==> src/rtl/fht_frame_loader.sv <==
// fht_frame_loader: streams ADC samples into the 4-bank FHT RAM, ping-pongs two frame buffers and issues FHT starts
module fht_frame_loader #(
    parameter int N = 1024,
    parameter int BANKS = 4,
    parameter int D_BIT = 16,
    localparam int A_BIT = $clog2(N / BANKS)
) (
    input  logic               iCLK,
    input  logic               iRESET,
    input  logic               iARM,
    input  logic               iCONT,
    input  logic               iVALID,
    input  logic [D_BIT-2:0]   iDATA,
    output logic               oREADY,
    output logic [BANKS-1:0]   oWE,
    output logic [A_BIT-1:0]   oADDR,
    output logic [D_BIT-1:0]   oDATA,
    output logic               oBUF,
    output logic               oSTART,
    output logic               oSTART_BUF,
    input  logic               iFHT_DONE,
    output logic [1:0]         oBUSY,
    output logic               oOVF
);
    localparam int LN = $clog2(N);
    localparam int LB = $clog2(BANKS);

    typedef enum logic {IDLE, FILL} state_t;

    state_t             state_q, state_d;
    logic [LN-1:0]      cnt_q, cnt_d;
    logic               wr_buf_q, wr_buf_d;
    logic [1:0]         busy_q, busy_d;
    logic               fht_active_q, fht_active_d;
    logic               fht_buf_q, fht_buf_d;
    logic               q0_q, q0_d, q1_q, q1_d;
    logic [1:0]         q_n_q, q_n_d;
    logic [BANKS-1:0]   we_q, we_d;
    logic [A_BIT-1:0]   addr_q, addr_d;
    logic [D_BIT-1:0]   data_q, data_d;
    logic               wbuf_q, wbuf_d;
    logic               start_q, start_d;
    logic               start_buf_q, start_buf_d;
    logic               ovf_q, ovf_d;
    logic               acc, last, pop, done;
    logic [LB-1:0]      top, bank;

    assign oREADY     = (state_q == FILL) && !busy_q[wr_buf_q];
    assign oWE        = we_q;
    assign oADDR      = addr_q;
    assign oDATA      = data_q;
    assign oBUF       = wbuf_q;
    assign oSTART     = start_q;
    assign oSTART_BUF = start_buf_q;
    assign oBUSY      = busy_q;
    assign oOVF       = ovf_q;

    // Next-state logic: fill counter, buffer ownership, start queue and registered write/start outputs
    always_comb begin
        acc  = iVALID && oREADY;
        last = acc && (cnt_q == LN'(N - 1));
        pop  = !fht_active_q && (q_n_q != 2'd0);
        done = iFHT_DONE && fht_active_q;
        top  = cnt_q[LN-1 -: LB];
        bank = '0;
        for (int i = 0; i < LB; i++) bank[i] = top[LB-1-i];
        state_d  = state_q;
        cnt_d    = cnt_q;
        wr_buf_d = wr_buf_q;
        busy_d   = busy_q;
        if (state_q == IDLE && iARM) begin
            state_d = FILL;
            cnt_d   = '0;
        end
        if (acc) cnt_d = last ? '0 : cnt_q + 1'b1;
        if (last) begin
            busy_d[wr_buf_q] = 1'b1;
            wr_buf_d         = !wr_buf_q;
            state_d          = iCONT ? FILL : IDLE;
        end
        if (done) busy_d[fht_buf_q] = 1'b0;
        // Two-entry frame-order queue: pop the oldest, then append the just-completed buffer
        q0_d  = pop ? q1_q : q0_q;
        q1_d  = q1_q;
        q_n_d = q_n_q - {1'b0, pop};
        if (last) begin
            if (q_n_d == 2'd0) q0_d = wr_buf_q;
            else q1_d = wr_buf_q;
            q_n_d = q_n_d + 2'd1;
        end
        fht_active_d = pop ? 1'b1 : done ? 1'b0 : fht_active_q;
        fht_buf_d    = pop ? q0_q : fht_buf_q;
        start_d      = pop;
        start_buf_d  = pop ? q0_q : start_buf_q;
        we_d         = acc ? (BANKS'(1) << bank) : '0;
        addr_d       = acc ? cnt_q[A_BIT-1:0] : addr_q;
        data_d       = acc ? {iDATA[D_BIT-2], iDATA} : data_q;
        wbuf_d       = acc ? wr_buf_q : wbuf_q;
        ovf_d        = (state_q == FILL && iVALID && !oREADY) ? 1'b1 : iARM ? 1'b0 : ovf_q;
    end

    // State and output registers; reset discards any partial frame and queued starts
    always_ff @(posedge iCLK or posedge iRESET) begin
        if (iRESET) begin
            state_q      <= IDLE;
            cnt_q        <= '0;
            wr_buf_q     <= 1'b0;
            busy_q       <= '0;
            fht_active_q <= 1'b0;
            fht_buf_q    <= 1'b0;
            q0_q         <= 1'b0;
            q1_q         <= 1'b0;
            q_n_q        <= '0;
            we_q         <= '0;
            addr_q       <= '0;
            data_q       <= '0;
            wbuf_q       <= 1'b0;
            start_q      <= 1'b0;
            start_buf_q  <= 1'b0;
            ovf_q        <= 1'b0;
        end else begin
            state_q      <= state_d;
            cnt_q        <= cnt_d;
            wr_buf_q     <= wr_buf_d;
            busy_q       <= busy_d;
            fht_active_q <= fht_active_d;
            fht_buf_q    <= fht_buf_d;
            q0_q         <= q0_d;
            q1_q         <= q1_d;
            q_n_q        <= q_n_d;
            we_q         <= we_d;
            addr_q       <= addr_d;
            data_q       <= data_d;
            wbuf_q       <= wbuf_d;
            start_q      <= start_d;
            start_buf_q  <= start_buf_d;
            ovf_q        <= ovf_d;
        end
    end
endmodule

==> config.mk <==
export PLATFORM = ihp-sg13g2
export DESIGN_NAME = fht_frame_loader
export DESIGN_NICKNAME = d
export VERILOG_FILES = /design/src/rtl/fht_frame_loader.sv
export SDC_FILE = /design/constraint.sdc
export NUM_CORES = 1
export LEC_CHECK = 0
export CORE_UTILIZATION = 28
export CTS_BUF_LIST = sg13g2_buf_8 sg13g2_buf_16
export CTS_CLUSTER_SIZE = 7
export DETAILED_ROUTE_END_ITERATION = 12
export DONT_BUFFER_PORTS = 1
export MAX_ROUTING_LAYER = Metal4
export SLEW_MARGIN = 40
export SYNTH_ARGS = -nofsm -noshare
export SYNTH_HDL_FRONTEND = slang
export SYNTH_SLANG_ARGS = --single-unit
==> constraint.sdc <==
create_clock -name iCLK -period 1.4 [get_ports iCLK]
set_input_delay 0.28 -clock iCLK [delete_from_list [all_inputs] [get_ports iCLK]]
set_output_delay 0.28 -clock iCLK [all_outputs]
set_load 0.01 [all_outputs]
==> flow_summary.rst, run 1 <==
.. list-table::
   :header-rows: 1

   * - Metric
     - Value
   * - Outcome
     - completed
   * - Cell types with the largest area share after synthesis
     - dfrbpq_1 (63%), mux2_1 (13%), o21ai_1 (3.2%), and2_1 (2.1%), nand3_1 (1.9%)
   * - Switching share of power
     - around 17%
   * - Metal4 Resource Use GR
     - less than 1%
   * - Net Count, Synth
     - approximately 200
   * - Post-synthesis average cell area
     - ~22 sq um
   * - Core Footprint
     - ~13000 sq um
   * - Fin cells
     - approximately 210
   * - Highest-utilization routing layer at the global route stage
     - Metal2
   * - Number of max-slew violations in the final report
     - 0
   * - Number of optimization iterations in the first detailed-route pass
     - 4
   * - Worst supply voltage drop on vdd
     - approximately 0.0053 V
   * - Die H
     - 153.1 microns
   * - Post-CTS setup-driven buffer insertion count
     - 0
   * - Antenna-violating nets left
     - 0
   * - Type of the worst setup path
     - reg -> reg
   * - Area growth syn-to-layout
     - 9.563%
   * - Total GRT Usage
     - 5.527%
   * - Maximum level of the CTS H-tree
     - 3
   * - Tapcell count
     - 0
   * - Total half-perimeter wirelength after legalization and detailed placement
     - about 5000 microns
   * - End-of-flow core utilization
     - 32.11%
   * - Portion of synthesized cell area occupied by the leading cell type
     - 62.68%
   * - Combinational share of power
     - approximately 6.4%
   * - Post-Syn Area
     - ~3900 sq um
   * - Post-synthesis cell type count
     - 30
   * - Fill cell total of the finished layout
     - 863
   * - Ratio of routed vias to standard cells
     - between 6 and 7
   * - Post-synthesis register bit count
     - 50
   * - Clock tree from TritonCTS
     - done
   * - Synthesis Warnings
     - 1
   * - Clock-pin slew on the worst setup and hold paths
     - roughly 0.030 ns
   * - Total Wirelength
     - roughly 6600 microns
   * - Number of port buffers
     - 0
   * - Maximum clock frequency
     - 806.0 MHz
   * - Total design power
     - around 3300 uW
   * - Largest fanout of any net on the critical path
     - 8
   * - Violation count after the first detailed-route iteration
     - 83
   * - Library cell with the largest summed area after synthesis
     - dfrbpq_1
   * - Cell with the biggest individual delay on the critical path
     - dfrbpq_1
   * - Number of buffers added by the clock tree synthesis step
     - 9
   * - Layout Skew
     - roughly 0.0024 ns
   * - Final worst-path cycle share
     - 88.62%
   * - HP Class
     - in -> reg
   * - DP Cell Count
     - between 150 and 200
   * - Count of vias placed by the detailed router
     - 1366
   * - Cell area after layout
     - 4282 sq um
   * - Pin slew with the least headroom to its limit
     - 0.2336 ns
   * - Post-synthesis cell count
     - about 180
   * - Ratio of cells with drive above 1 in the final layout
     - 8.019%
   * - Relative contribution of the clock network to total power
     - about a quarter
   * - Internal power component
     - 2721 uW
   * - Gpl congestion
     - 0.6259
   * - Pwr/cell area
     - roughly 760 nW/um^2
   * - Die Wd
     - 153.1 microns
   * - Count of hold-fix buffers inserted at cts
     - 0
   * - Required time of the critical path
     - between 1 and 1.5 ns
   * - Number of failing setup endpoints in the final timing report
     - 0
   * - Critical path's largest stage delay
     - 0.27 ns
   * - Metal4 wire length
     - ~75 microns
   * - Starting Density
     - 29.31%
   * - Die area
     - approximately 23000 sq um
   * - GR Util Metal2
     - 9.764%
   * - First-pass GRT wire length
     - about 10000 microns
   * - Static Leak
     - between 0.5 and 0.6 uW
   * - Metal2 Routed Length
     - between 3000 and 4000 microns
   * - Via count of the first global-routing pass
     - between 1000 and 1500
   * - Placed instance area
     - around 4000 sq um
   * - Minimum clock period after layout
     - 1.241 ns
   * - # clock sinks
     - 50
   * - Relative contribution of sequential cells to total power
     - approximately 68%
   * - Number of nets at the end of the flow
     - between 200 and 250
   * - Sort of element at the start of the critical path
     - register
   * - Overflow after GRT
     - 0
   * - Relative slew margins
     - 90.68%
   * - Number of remaining DRC errors
     - 0
   * - Number of instances resized during post-cts repair
     - 0
   * - Average detailed-routed wire length per instance
     - slightly above 30 microns
   * - Final sum of negative setup slack
     - 0 ns
   * - Critical path cell sequence
     - mux2_2 > or2_2 > buf_1 > o21ai_1 > a21o_1
   * - Setup repair after global routing missed its margin
     - false
   * - Power spent charging and discharging nets
     - ~540 uW
   * - Source-to-sink clock delay at the later pin of the worst-skew pair
     - 0.17 ns
   * - Library cell used as clock root buffer
     - buf_8
   * - Type of element capturing the critical path
     - register
   * - Metal3 Use GR
     - 6.493%
   * - Main flop type after synthesis
     - dfrbpq_1
   * - Share of synthesized area occupied by flip-flops and latches
     - between 60% and 70%
   * - Maximum number of pins on one net before global-route repair
     - 9
   * - Wire length on Metal3
     - between 3000 and 4000 microns
   * - Total of max-cap violations
     - 0
   * - Diode count
     - 0
   * - Initial antenna violation count
     - 0
   * - Arrival time at the worst endpoint
     - ~1.3 ns
   * - Max-fanout violation count
     - 0
   * - Number of top-level pins
     - 56
   * - Number of endpoints with negative hold slack in the final report
     - 0
   * - Clock Tree Buf Depth
     - 2
   * - Standard-cell row count
     - 30
==> layer usage <==
metal	part of all wire (%)	vias up
Metal2	51	620
Metal1	-	728
Metal5	0	-
Metal4	1.1	0
Metal3	48	18
==> final timing paths <==
path | depth (start not counted) | slack (ns) | to | from
max | 5 | 0.16 | cnt_q[5] | wr_buf_q
max in group asynchronous | 2 | 0.70 | cnt_q[3] | iRESET
min reg2reg | 1 | 0.29 | oWE[0] | cnt_q[9]
min | 2 | 0.23 | state_q | iCONT
min in group asynchronous | 1 | 0.39 | q0_q | iRESET
max reg2reg | 5 | 0.16 | cnt_q[5] | wr_buf_q
==> Yosys cell counts (all sizes together) (2+ instances only) <==
library cell and count:
nor2 6, or2 2, dfrbpq 50, a21o 5, and3 2, xnor2 2
mux2 28, and2 9, nand3 8, buf 8, nand3b 2, a21oi 5
nand2 9, and4 3, inv 13, nor3 5, a22oi 4, o21ai 14
==> state kept, by name, summed over array words and instances, names as in the netlist, 2 cells and up <==
name and cells:
q_n_q 2, oADDR 8, cnt_q 10, oWE 4, oDATA 15, oBUSY 2
==> cells by family after synthesis <==
family                 share of synthesized area [%]
AO/OA/AOI/OAI                                  7.146
XOR/XNOR                                       1.114
buffers and inverters                          3.482
flip-flops                                     62.68
multiplexers                                   13.05
AND/OR/NAND/NOR                                12.54
==> final cells by class <==
class / count / area, sq um / share of cell area, %
sequential: 50 / 2449 / 57.20
multi-input combinational: 110 / 1323 / 30.89
clock buffer: 9 / 212.3 / 4.958
timing repair buffer: 24 / 194.1 / 4.534
inverter: 13 / 70.76 / 1.653
clock inverter: 6 / 32.66 / 0.7627
==> critical path, delay by kind of cell (launching register included) <==
kind / cells / cell delay (ns)
AOI/OAI and AO/OA: 2 / 0.26
buffers and inverters: 1 / 0.16
DFF: 1 / 0.27
muxes: 1 / 0.26
and+or+nand+nor: 1 / 0.18
==> placed cells by master (no fill, tap or decap), drive strengths merged, types with 3 or more instances in the layout <==
cell	count
and4	3
nand3	8
a21o	5
and2	9
mux2	28
buf	33
nand2	9
a21oi	5
a22oi	4
nor2	6
o21ai	14
nor3	5
inv	19
dfrbpq	50
==> power groups by stage <==
stage | clock network, uW | registers (uW) | logic (uW)
finish | 829 | 2220 | 208
global route | 898 | 2250 | 235
CTS | 849 | 2230 | 213
detailed placement | 0 | 2250 | 212
global placement | 0 | 2250 | 208
floorplan | 0 | 2210 | 172
==> metrics by stage <==
step	hold WS [ns]	worst slack, ns
floorplan	0.2623	0.03758
global placement	0.2857	0.2269
detailed placement	0.2931	0.1872
CTS	0.2122	0.1644
global route	0.2105	0.09166
finish	0.2277	0.1593
Note: power is estimated with default switching activity, not from simulation.
==> inputs of run 2 (changes only) <==
Settings changed: ABC_AREA set to 1.
==> run 2 against run 1 <==
  * Clock skew shrank 0.0013 ns
  * First-iteration DRC count shrank 63%
  * Via count rose by 4.1%
  * Fmax is 2.3% higher
  * Critical path type unchanged
  * Total power grew 0.98%
  * Design area is 1.7% lower
  * Die area shrank 1.3%
  * Global-route usage is 0.15 points higher
  * Utilization down 0.27 points
  * Sequential share of layout area is 0.96 points higher
  * Highest routed layer unchanged
  * Area after synthesis fell by 1.7%
==> flow_summary.rst, run 2 <==
.. list-table::
   :header-rows: 1

   * - Metric
     - Value
   * - Clock-pin slew on the worst setup and hold paths
     - 0.03 ns (about the same)
   * - HP Class
     - in -> reg
   * - Clock tree from TritonCTS
     - done
   * - Library cell used as clock root buffer
     - buf_8
   * - Total GRT Usage
     - 5.678% (+0.15 points)
   * - Capture instance of the worst register-to-register path
     - cnt_q[1]
   * - Starting Density
     - 29.04% (-0.27 points)
   * - Number of failing setup endpoints in the final timing report
     - 0 (unchanged)
   * - Outcome
     - completed
   * - Core Footprint
     - 13230 sq um (-0.82%)
   * - Largest fanout of any net on the critical path
     - 7 (-1)
   * - First-pass GRT wire length
     - 10220 microns (+1.8%)
   * - Number of nets at the end of the flow
     - 250 (+9.2%)
   * - Relative slew margins
     - 88.57% (-2.1 points)
   * - Via count of the first global-routing pass
     - 1470 (+1.3%)
   * - Total design power
     - 3294 uW (+0.98%)
   * - End-of-flow core utilization
     - 31.84% (-0.27 points)
   * - Maximum level of the CTS H-tree
     - 3 (unchanged)
   * - Post-synthesis cell count
     - 204 (+13%)
   * - Worst R2R Start
     - wr_buf_q
   * - Tapcell count
     - 0 (unchanged)
   * - Maximum number of pins on one net before global-route repair
     - 9 (unchanged)
   * - Number of optimization iterations in the first detailed-route pass
     - 4 (unchanged)
   * - Setup repair after global routing missed its margin
     - false
   * - Count of hold-fix buffers inserted at cts
     - 0 (unchanged)
   * - Post-synthesis average cell area
     - 18.83 sq um (-13%)
   * - DP Cell Count
     - 218 (+11%)
   * - Average detailed-routed wire length per instance
     - 28.63 microns (-8.0%)
   * - Die H
     - 152.1 microns (-0.67%)
   * - Hold WS
     - 0.2088 ns (-0.01894 ns)
   * - Net Count, Synth
     - 225 (+11%)
   * - FF-to-FF setup slack
     - 0.19 ns (+0.03 ns)
   * - Antenna-violating nets left
     - 0 (unchanged)
   * - Type of element capturing the critical path
     - register
   * - Die Wd
     - 152.1 microns (-0.67%)
   * - Pin slew with the least headroom to its limit
     - 0.2867 ns (+0.05311 ns)
   * - Depth of the worst register-to-register path
     - 9 (+4)
   * - Library cell with the largest summed area after synthesis
     - dfrbpq_1
   * - Total of max-cap violations
     - 0 (unchanged)
   * - Worst supply voltage drop on vdd
     - 0.006977 V (+33%)
   * - DR top layer
     - Metal4
   * - Number of cells on the worst hold path
     - 2 (unchanged)
   * - Flip-flop count of the largest register, all copies and words added
     - 15 (unchanged)
   * - Portion of synthesized cell area occupied by the leading cell type
     - 63.77% (+1.1 points)
   * - Commonest cells in the synthesized netlist
     - dfrbpq_1 (50), nand2_1 (38), inv_1 (26), o21ai_1 (17)
   * - Fill cell total of the finished layout
     - 861 (-0.23%)
   * - Minimum clock period after layout
     - 1.213 ns (-0.02764 ns)
   * - Most common cell after layout, fill and taps aside
     - dfrbpq_1
   * - Arrival time at the worst endpoint
     - 1.27 ns (-0.03 ns)
   * - Number of buffers added by the clock tree synthesis step
     - 9 (unchanged)
   * - Overflow after GRT
     - 0 (unchanged)
   * - Final sum of negative setup slack
     - 0 ns (unchanged)
   * - Library cell with the highest instance count after synthesis
     - dfrbpq_1
   * - Required time of the critical path
     - 1.45 ns (about the same)
   * - Max-fanout violation count
     - 0 (unchanged)
   * - Diode count
     - 0 (unchanged)
   * - Number of port buffers
     - 0 (unchanged)
   * - Area growth syn-to-layout
     - 9.636% (about the same)
   * - Post-synthesis cell type count
     - 19 (-37%)
   * - Ratio of routed vias to standard cells
     - 6.103 (-5.3%)
   * - Type of the worst setup path
     - reg -> reg
   * - Total Wirelength
     - 6670 microns (+1.2%)
   * - Post-synthesis register bit count
     - 50 (unchanged)
   * - Source-to-sink clock delay at the later pin of the worst-skew pair
     - 0.17 ns (about the same)
   * - Number of top-level pins
     - 56 (unchanged)
   * - Number of max-slew violations in the final report
     - 0 (unchanged)
   * - Main flop type after synthesis
     - dfrbpq_1
   * - Number of endpoints with negative hold slack in the final report
     - 0 (unchanged)
   * - Simple-gate share of the synthesized area
     - 15.40% (+2.9 points)
   * - Number of remaining DRC errors
     - 0 (unchanged)
   * - Share of synthesized area occupied by flip-flops and latches
     - 63.77% (+1.1 points)
   * - Metal4 wire length
     - 36 microns (-52%)
   * - Static Leak
     - 0.5834 uW (-0.21%)
   * - Metal2 Routed Length
     - 3438 microns (+2.8%)
   * - Cell types with the largest area share after synthesis
     - dfrbpq_1 (64%), mux2_1 (7.6%), nand2_1 (7.2%), o21ai_1 (4.0%), nand3_1 (3.8%)
   * - Sort of element at the start of the critical path
     - register
   * - Fraction of the mapped netlist area in compound gates
     - 7.085% (-0.061 points)
   * - Total area of multi-input combinational cells
     - 1188 sq um (-10%)
   * - Ratio of cells with drive above 1 in the final layout
     - 8.584% (+0.56 points)
   * - Sequential cell area
     - 2449 sq um (unchanged)
   * - Largest family of logic cells by synthesized area
     - simple AND/OR/NAND/NOR gates
   * - Initial antenna violation count
     - 0 (unchanged)
   * - # clock sinks
     - 50 (unchanged)
   * - Gpl congestion
     - 0.6605 (+5.5%)
   * - Post-Syn Area
     - 3841 sq um (-1.7%)
   * - Count of vias placed by the detailed router
     - 1422 (+4.1%)
   * - Commonest cells after routing, fill and taps aside
     - dfrbpq_1 (50), nand2_1 (38), inv_1 (32)
   * - Pwr/cell area
     - 782.1 nW/um^2 (+2.7%)
   * - Wire length on Metal3
     - 3194 microns (+0.66%)
   * - Synthesized-area fraction occupied by xor and xnor cells
     - 0.7558% (-0.36 points)
   * - Violation count after the first detailed-route iteration
     - 31 (-63%)
   * - Standard-cell row count
     - 30 (unchanged)
   * - Clock Tree Buf Depth
     - 2 (unchanged)
   * - Maximum clock frequency
     - 824.4 MHz (+2.3%)
   * - Die area
     - 23140 sq um (-1.3%)
   * - Fraction of synthesized area in multiplexers
     - 7.558% (-5.5 points)
   * - Sink of the worst hold path
     - state_q
   * - Startpoint of the worst hold path
     - iCONT
   * - Layout Skew
     - 0.001115 ns (-0.001284 ns)
   * - Fin cells
     - 233 (+9.9%)
   * - Final worst-path cycle share
     - 86.65% (-2.0 points)
   * - Synthesis Warnings
     - 1 (unchanged)
   * - Total half-perimeter wirelength after legalization and detailed placement
     - 5199 microns (+2.1%)
## run 2: logic make-up (layout without fill, tap and decap cells)
kind of cell / after synthesis / after routing
xor+xnor: 2 / 2
compound gates: 29 / 29
mux: 16 / 16
flops: 50 / 50
simple gates: 72 / 72
buf+inv: 35 / 64
## run 2: how the worst max path moves through the flow
stage                        start  endpoint  slack, ns
after floorplan             iRESET  cnt_q[0]       0.04
after detailed placement  wr_buf_q  cnt_q[1]       0.17
after global placement    oBUSY[0]  cnt_q[6]       0.20
final                     wr_buf_q  cnt_q[1]       0.19
after CTS                 wr_buf_q  cnt_q[1]       0.15
after global routing      wr_buf_q  cnt_q[1]       0.04
## run 2: final cells by class
cell class	instances	area share, %
repair buffers	19	3.748
clock inverters	6	0.7755
multi-input cells	119	28.22
clock buffers	9	5.041
flip-flops and latches	50	58.16
inverters	30	4.050
## run 2: layer usage
metal | global-route usage [%] | vias to the layer above
Metal1 | - | 761
Metal4 | 0.01964 | 0
Metal2 | 9.701 | 646
Metal3 | 6.919 | 15
Metal5 | - | -
## run 2: per-stage QoR
step	worst slack [ns]	cell area, sq um
after floorplan	0.03758	3841
after global placement	0.1986	3961
after detailed placement	0.1669	3961
after CTS	0.1545	4206
after global routing	0.03553	4211
final	0.1869	4211
## run 2: what timing repair did
action | in CTS | in global routing
gates resized for setup | 0 | 1
endpoints found under the hold margin | 0 | 0
setup buffers | 0 | 0
endpoints found under the setup margin | 0 | 1
## run 2: critical path: stages, from the launching register on
cell      delay, ns
dfrbpq_1       0.23
inv_2          0.08
nand2_1        0.06
nand2_1        0.08
nand2_1        0.07
buf_1          0.14
buf_1          0.17
nor2_1         0.09
o21ai_1        0.12
nand2_1        0.06
## run 2: where the power goes
group | internal (uW) | switching (uW)
Clock | 486 | 350
Sequential | 2140 | 107
Combinational | 91.0 | 117
==> inputs of run 3 (changes only) <==
Settings changed: MAX_ROUTING_LAYER Metal4 to not set.
==> run 3 against run 2 <==
  * Register-to-register slack about the same
  * Clock skew about the same
  * Non-clock buffer count unchanged
  * Worst setup slack improved by 0.0067 ns
  * Hold slack got worse by 0.00077 ns
  * Final cell count is the same
  * Die area unchanged
  * Utilization unchanged
  * Critical path depth did not move
==> flow_summary.rst, run 3 (same netlist as run 2, synthesis figures left out) <==
.. list-table::
   :header-rows: 1

   * - Metric
     - Value
   * - Outcome
     - completed
   * - Clock-pin slew on the worst setup and hold paths
     - 0.03 ns (about the same)
   * - Number of max-slew violations in the final report
     - 0 (unchanged)
   * - Type of element capturing the critical path
     - register
   * - Most common cell after layout, fill and taps aside
     - dfrbpq_1
   * - Number of nets at the end of the flow
     - 250 (unchanged)
   * - Type of the worst setup path
     - reg -> reg
   * - Area growth syn-to-layout
     - 9.636% (unchanged)
   * - Average detailed-routed wire length per instance
     - 28.53 microns (-0.34%)
   * - Flip-flop count of the largest register, all copies and words added
     - 15 (unchanged)
   * - Startpoint of the worst hold path
     - iCONT
   * - Static Leak
     - 0.5834 uW (unchanged)
   * - Library cell used as clock root buffer
     - buf_8
   * - Number of top-level pins
     - 56 (unchanged)
   * - Worst supply voltage drop on vdd
     - 0.006998 V (+0.30%)
   * - Largest fanout of any net on the critical path
     - 7 (unchanged)
   * - Relative slew margins
     - 88.70% (+0.13 points)
   * - Capture instance of the worst register-to-register path
     - cnt_q[1]
   * - Number of port buffers
     - 0 (unchanged)
   * - Overflow after GRT
     - 0 (unchanged)
   * - Number of remaining DRC errors
     - 0 (unchanged)
   * - Depth of the worst register-to-register path
     - 9 (unchanged)
   * - Maximum clock frequency
     - 829.0 MHz (+0.56%)
   * - Sink of the worst hold path
     - state_q
   * - Commonest cells after routing, fill and taps aside
     - dfrbpq_1 (50), nand2_1 (38), inv_1 (32)
   * - Tapcell count
     - 0 (unchanged)
   * - Worst R2R Start
     - wr_buf_q
   * - Sort of element at the start of the critical path
     - register
   * - Die Wd
     - 152.1 microns (unchanged)
   * - FF-to-FF setup slack
     - 0.19 ns (about the same)
   * - Total Wirelength
     - 6647 microns (-0.34%)
   * - Critical path cell sequence
     - inv_2 > nand2_1 > nand2_1 > nand2_1 > buf_1 > buf_1 > nor2_1 > o21ai_1 > nand2_1
   * - Count of vias placed by the detailed router
     - 1430 (+0.56%)
   * - # clock sinks
     - 50 (unchanged)
   * - Cell with the biggest individual delay on the critical path
     - dfrbpq_1
   * - End-of-flow core utilization
     - 31.84% (unchanged)
   * - Final worst-path cycle share
     - 86.17% (-0.48 points)
   * - Die H
     - 152.1 microns (unchanged)
   * - Pwr/cell area
     - 783.5 nW/um^2 (+0.17%)
   * - Maximum level of the CTS H-tree
     - 3 (unchanged)
   * - Number of failing setup endpoints in the final timing report
     - 0 (unchanged)
   * - HP Class
     - in -> reg
   * - Total half-perimeter wirelength after legalization and detailed placement
     - 5199 microns (unchanged)
   * - Initial antenna violation count
     - 0 (unchanged)
   * - Final sum of negative setup slack
     - 0 ns (unchanged)
   * - Gpl congestion
     - 0.5311 (-20%)
   * - Clock Tree Buf Depth
     - 2 (unchanged)
   * - Number of endpoints with negative hold slack in the final report
     - 0 (unchanged)
   * - Maximum number of pins on one net before global-route repair
     - 9 (unchanged)
   * - Most common cell on crit path
     - nand2_1
   * - Source-to-sink clock delay at the later pin of the worst-skew pair
     - 0.17 ns (about the same)
   * - Total GRT Usage
     - 4.107% (-1.6 points)
   * - Layout Skew
     - 0.001602 ns (+0.0004863 ns)
   * - Core Footprint
     - 13230 sq um (unchanged)
   * - Violation count after the first detailed-route iteration
     - 44 (+42%)
   * - Starting Density
     - 29.04% (unchanged)
   * - Ratio of routed vias to standard cells
     - 6.137 (+0.56%)
   * - Total of max-cap violations
     - 0 (unchanged)
   * - Critical path's largest stage delay
     - 0.23 ns (about the same)
   * - Minimum clock period after layout
     - 1.206 ns (-0.006720 ns)
   * - Ratio of cells with drive above 1 in the final layout
     - 8.584% (unchanged)
   * - Count of hold-fix buffers inserted at cts
     - 0 (unchanged)
   * - Die area
     - 23140 sq um (unchanged)
   * - Antenna-violating nets left
     - 0 (unchanged)
   * - Via count of the first global-routing pass
     - 1462 (-0.54%)
   * - Number of cells on the worst hold path
     - 2 (unchanged)
   * - First-pass GRT wire length
     - 10260 microns (+0.35%)
   * - Arrival time at the worst endpoint
     - 1.26 ns (about the same)
   * - Max-fanout violation count
     - 0 (unchanged)
   * - Clock tree from TritonCTS
     - done
   * - Required time of the critical path
     - 1.46 ns (about the same)
   * - Setup repair after global routing missed its margin
     - false
   * - Diode count
     - 0 (unchanged)
   * - Standard-cell row count
     - 30 (unchanged)
   * - Pin slew with the least headroom to its limit
     - 0.2834 ns (-0.003340 ns)
   * - Number of buffers added by the clock tree synthesis step
     - 9 (unchanged)
   * - Number of optimization iterations in the first detailed-route pass
     - 4 (unchanged)
## run 3: cell counts in the layout (fill, tap and decap cells not counted)
No cell type changed its count.
## run 3: layer usage
metal   share of wire, %  routed length [microns]  vias up  global-route usage (%)
Metal2                50                     3319      653                   9.839
Metal5                 0                        0        -                       0
Metal1                 -                        -      761                       -
Metal4               2.0                      132        0                       0
Metal3                48                     3195       16                   6.919
## run 3: final cells by class
type / instances / area (sq um)
clock buffer: 9 / 212.3
inverter: 30 / 170.6
sequential: 50 / 2449
timing repair buffer: 19 / 157.9
clock inverter: 6 / 32.66
multi-input combinational: 119 / 1188
fill: 861 / 9016
## run 3: critical path, delay by kind of cell, from the launching register on
| kind | cells | cell delay, ns |
|---|---|---|
| AOI/OAI and AO/OA | 1 | 0.12 |
| and+or+nand+nor | 5 | 0.36 |
| buffers and inverters | 3 | 0.38 |
| DFF | 1 | 0.23 |
## run 3: stage by stage
step	std cells	hold slack [ns]	cell area, sq um	setup slack (ns)	power, uW
detailed placement	218	0.2948	3961	0.1669	2483
finish	233	0.2080	4211	0.1937	3299
CTS	233	0.1976	4206	0.1545	3334
global placement	218	0.2874	3961	0.1986	2477
global route	233	0.1978	4211	0.03498	3438
floorplan	204	0.2652	3841	0.03758	2401
## run 3: what timing repair did
item,in CTS,in global routing
setup buffers,0,0
gates resized for setup,0,1
setup endpoints to repair,0,1
## run 3: power breakdown
part	internal [uW]	switching, uW
registers	2140	107
clock network	486	356
logic	91.0	116
## run 3: how the worst max path moves through the flow
stage                         from  endpoint  slack, ns  cells past startpoint
after floorplan             iRESET  cnt_q[0]       0.04                      1
after global placement    oBUSY[0]  cnt_q[6]       0.20                      8
after detailed placement  wr_buf_q  cnt_q[1]       0.17                      9
after CTS                 wr_buf_q  cnt_q[1]       0.15                      9
after global routing      wr_buf_q  cnt_q[1]       0.03                      9
final                     wr_buf_q  cnt_q[1]       0.19                      9
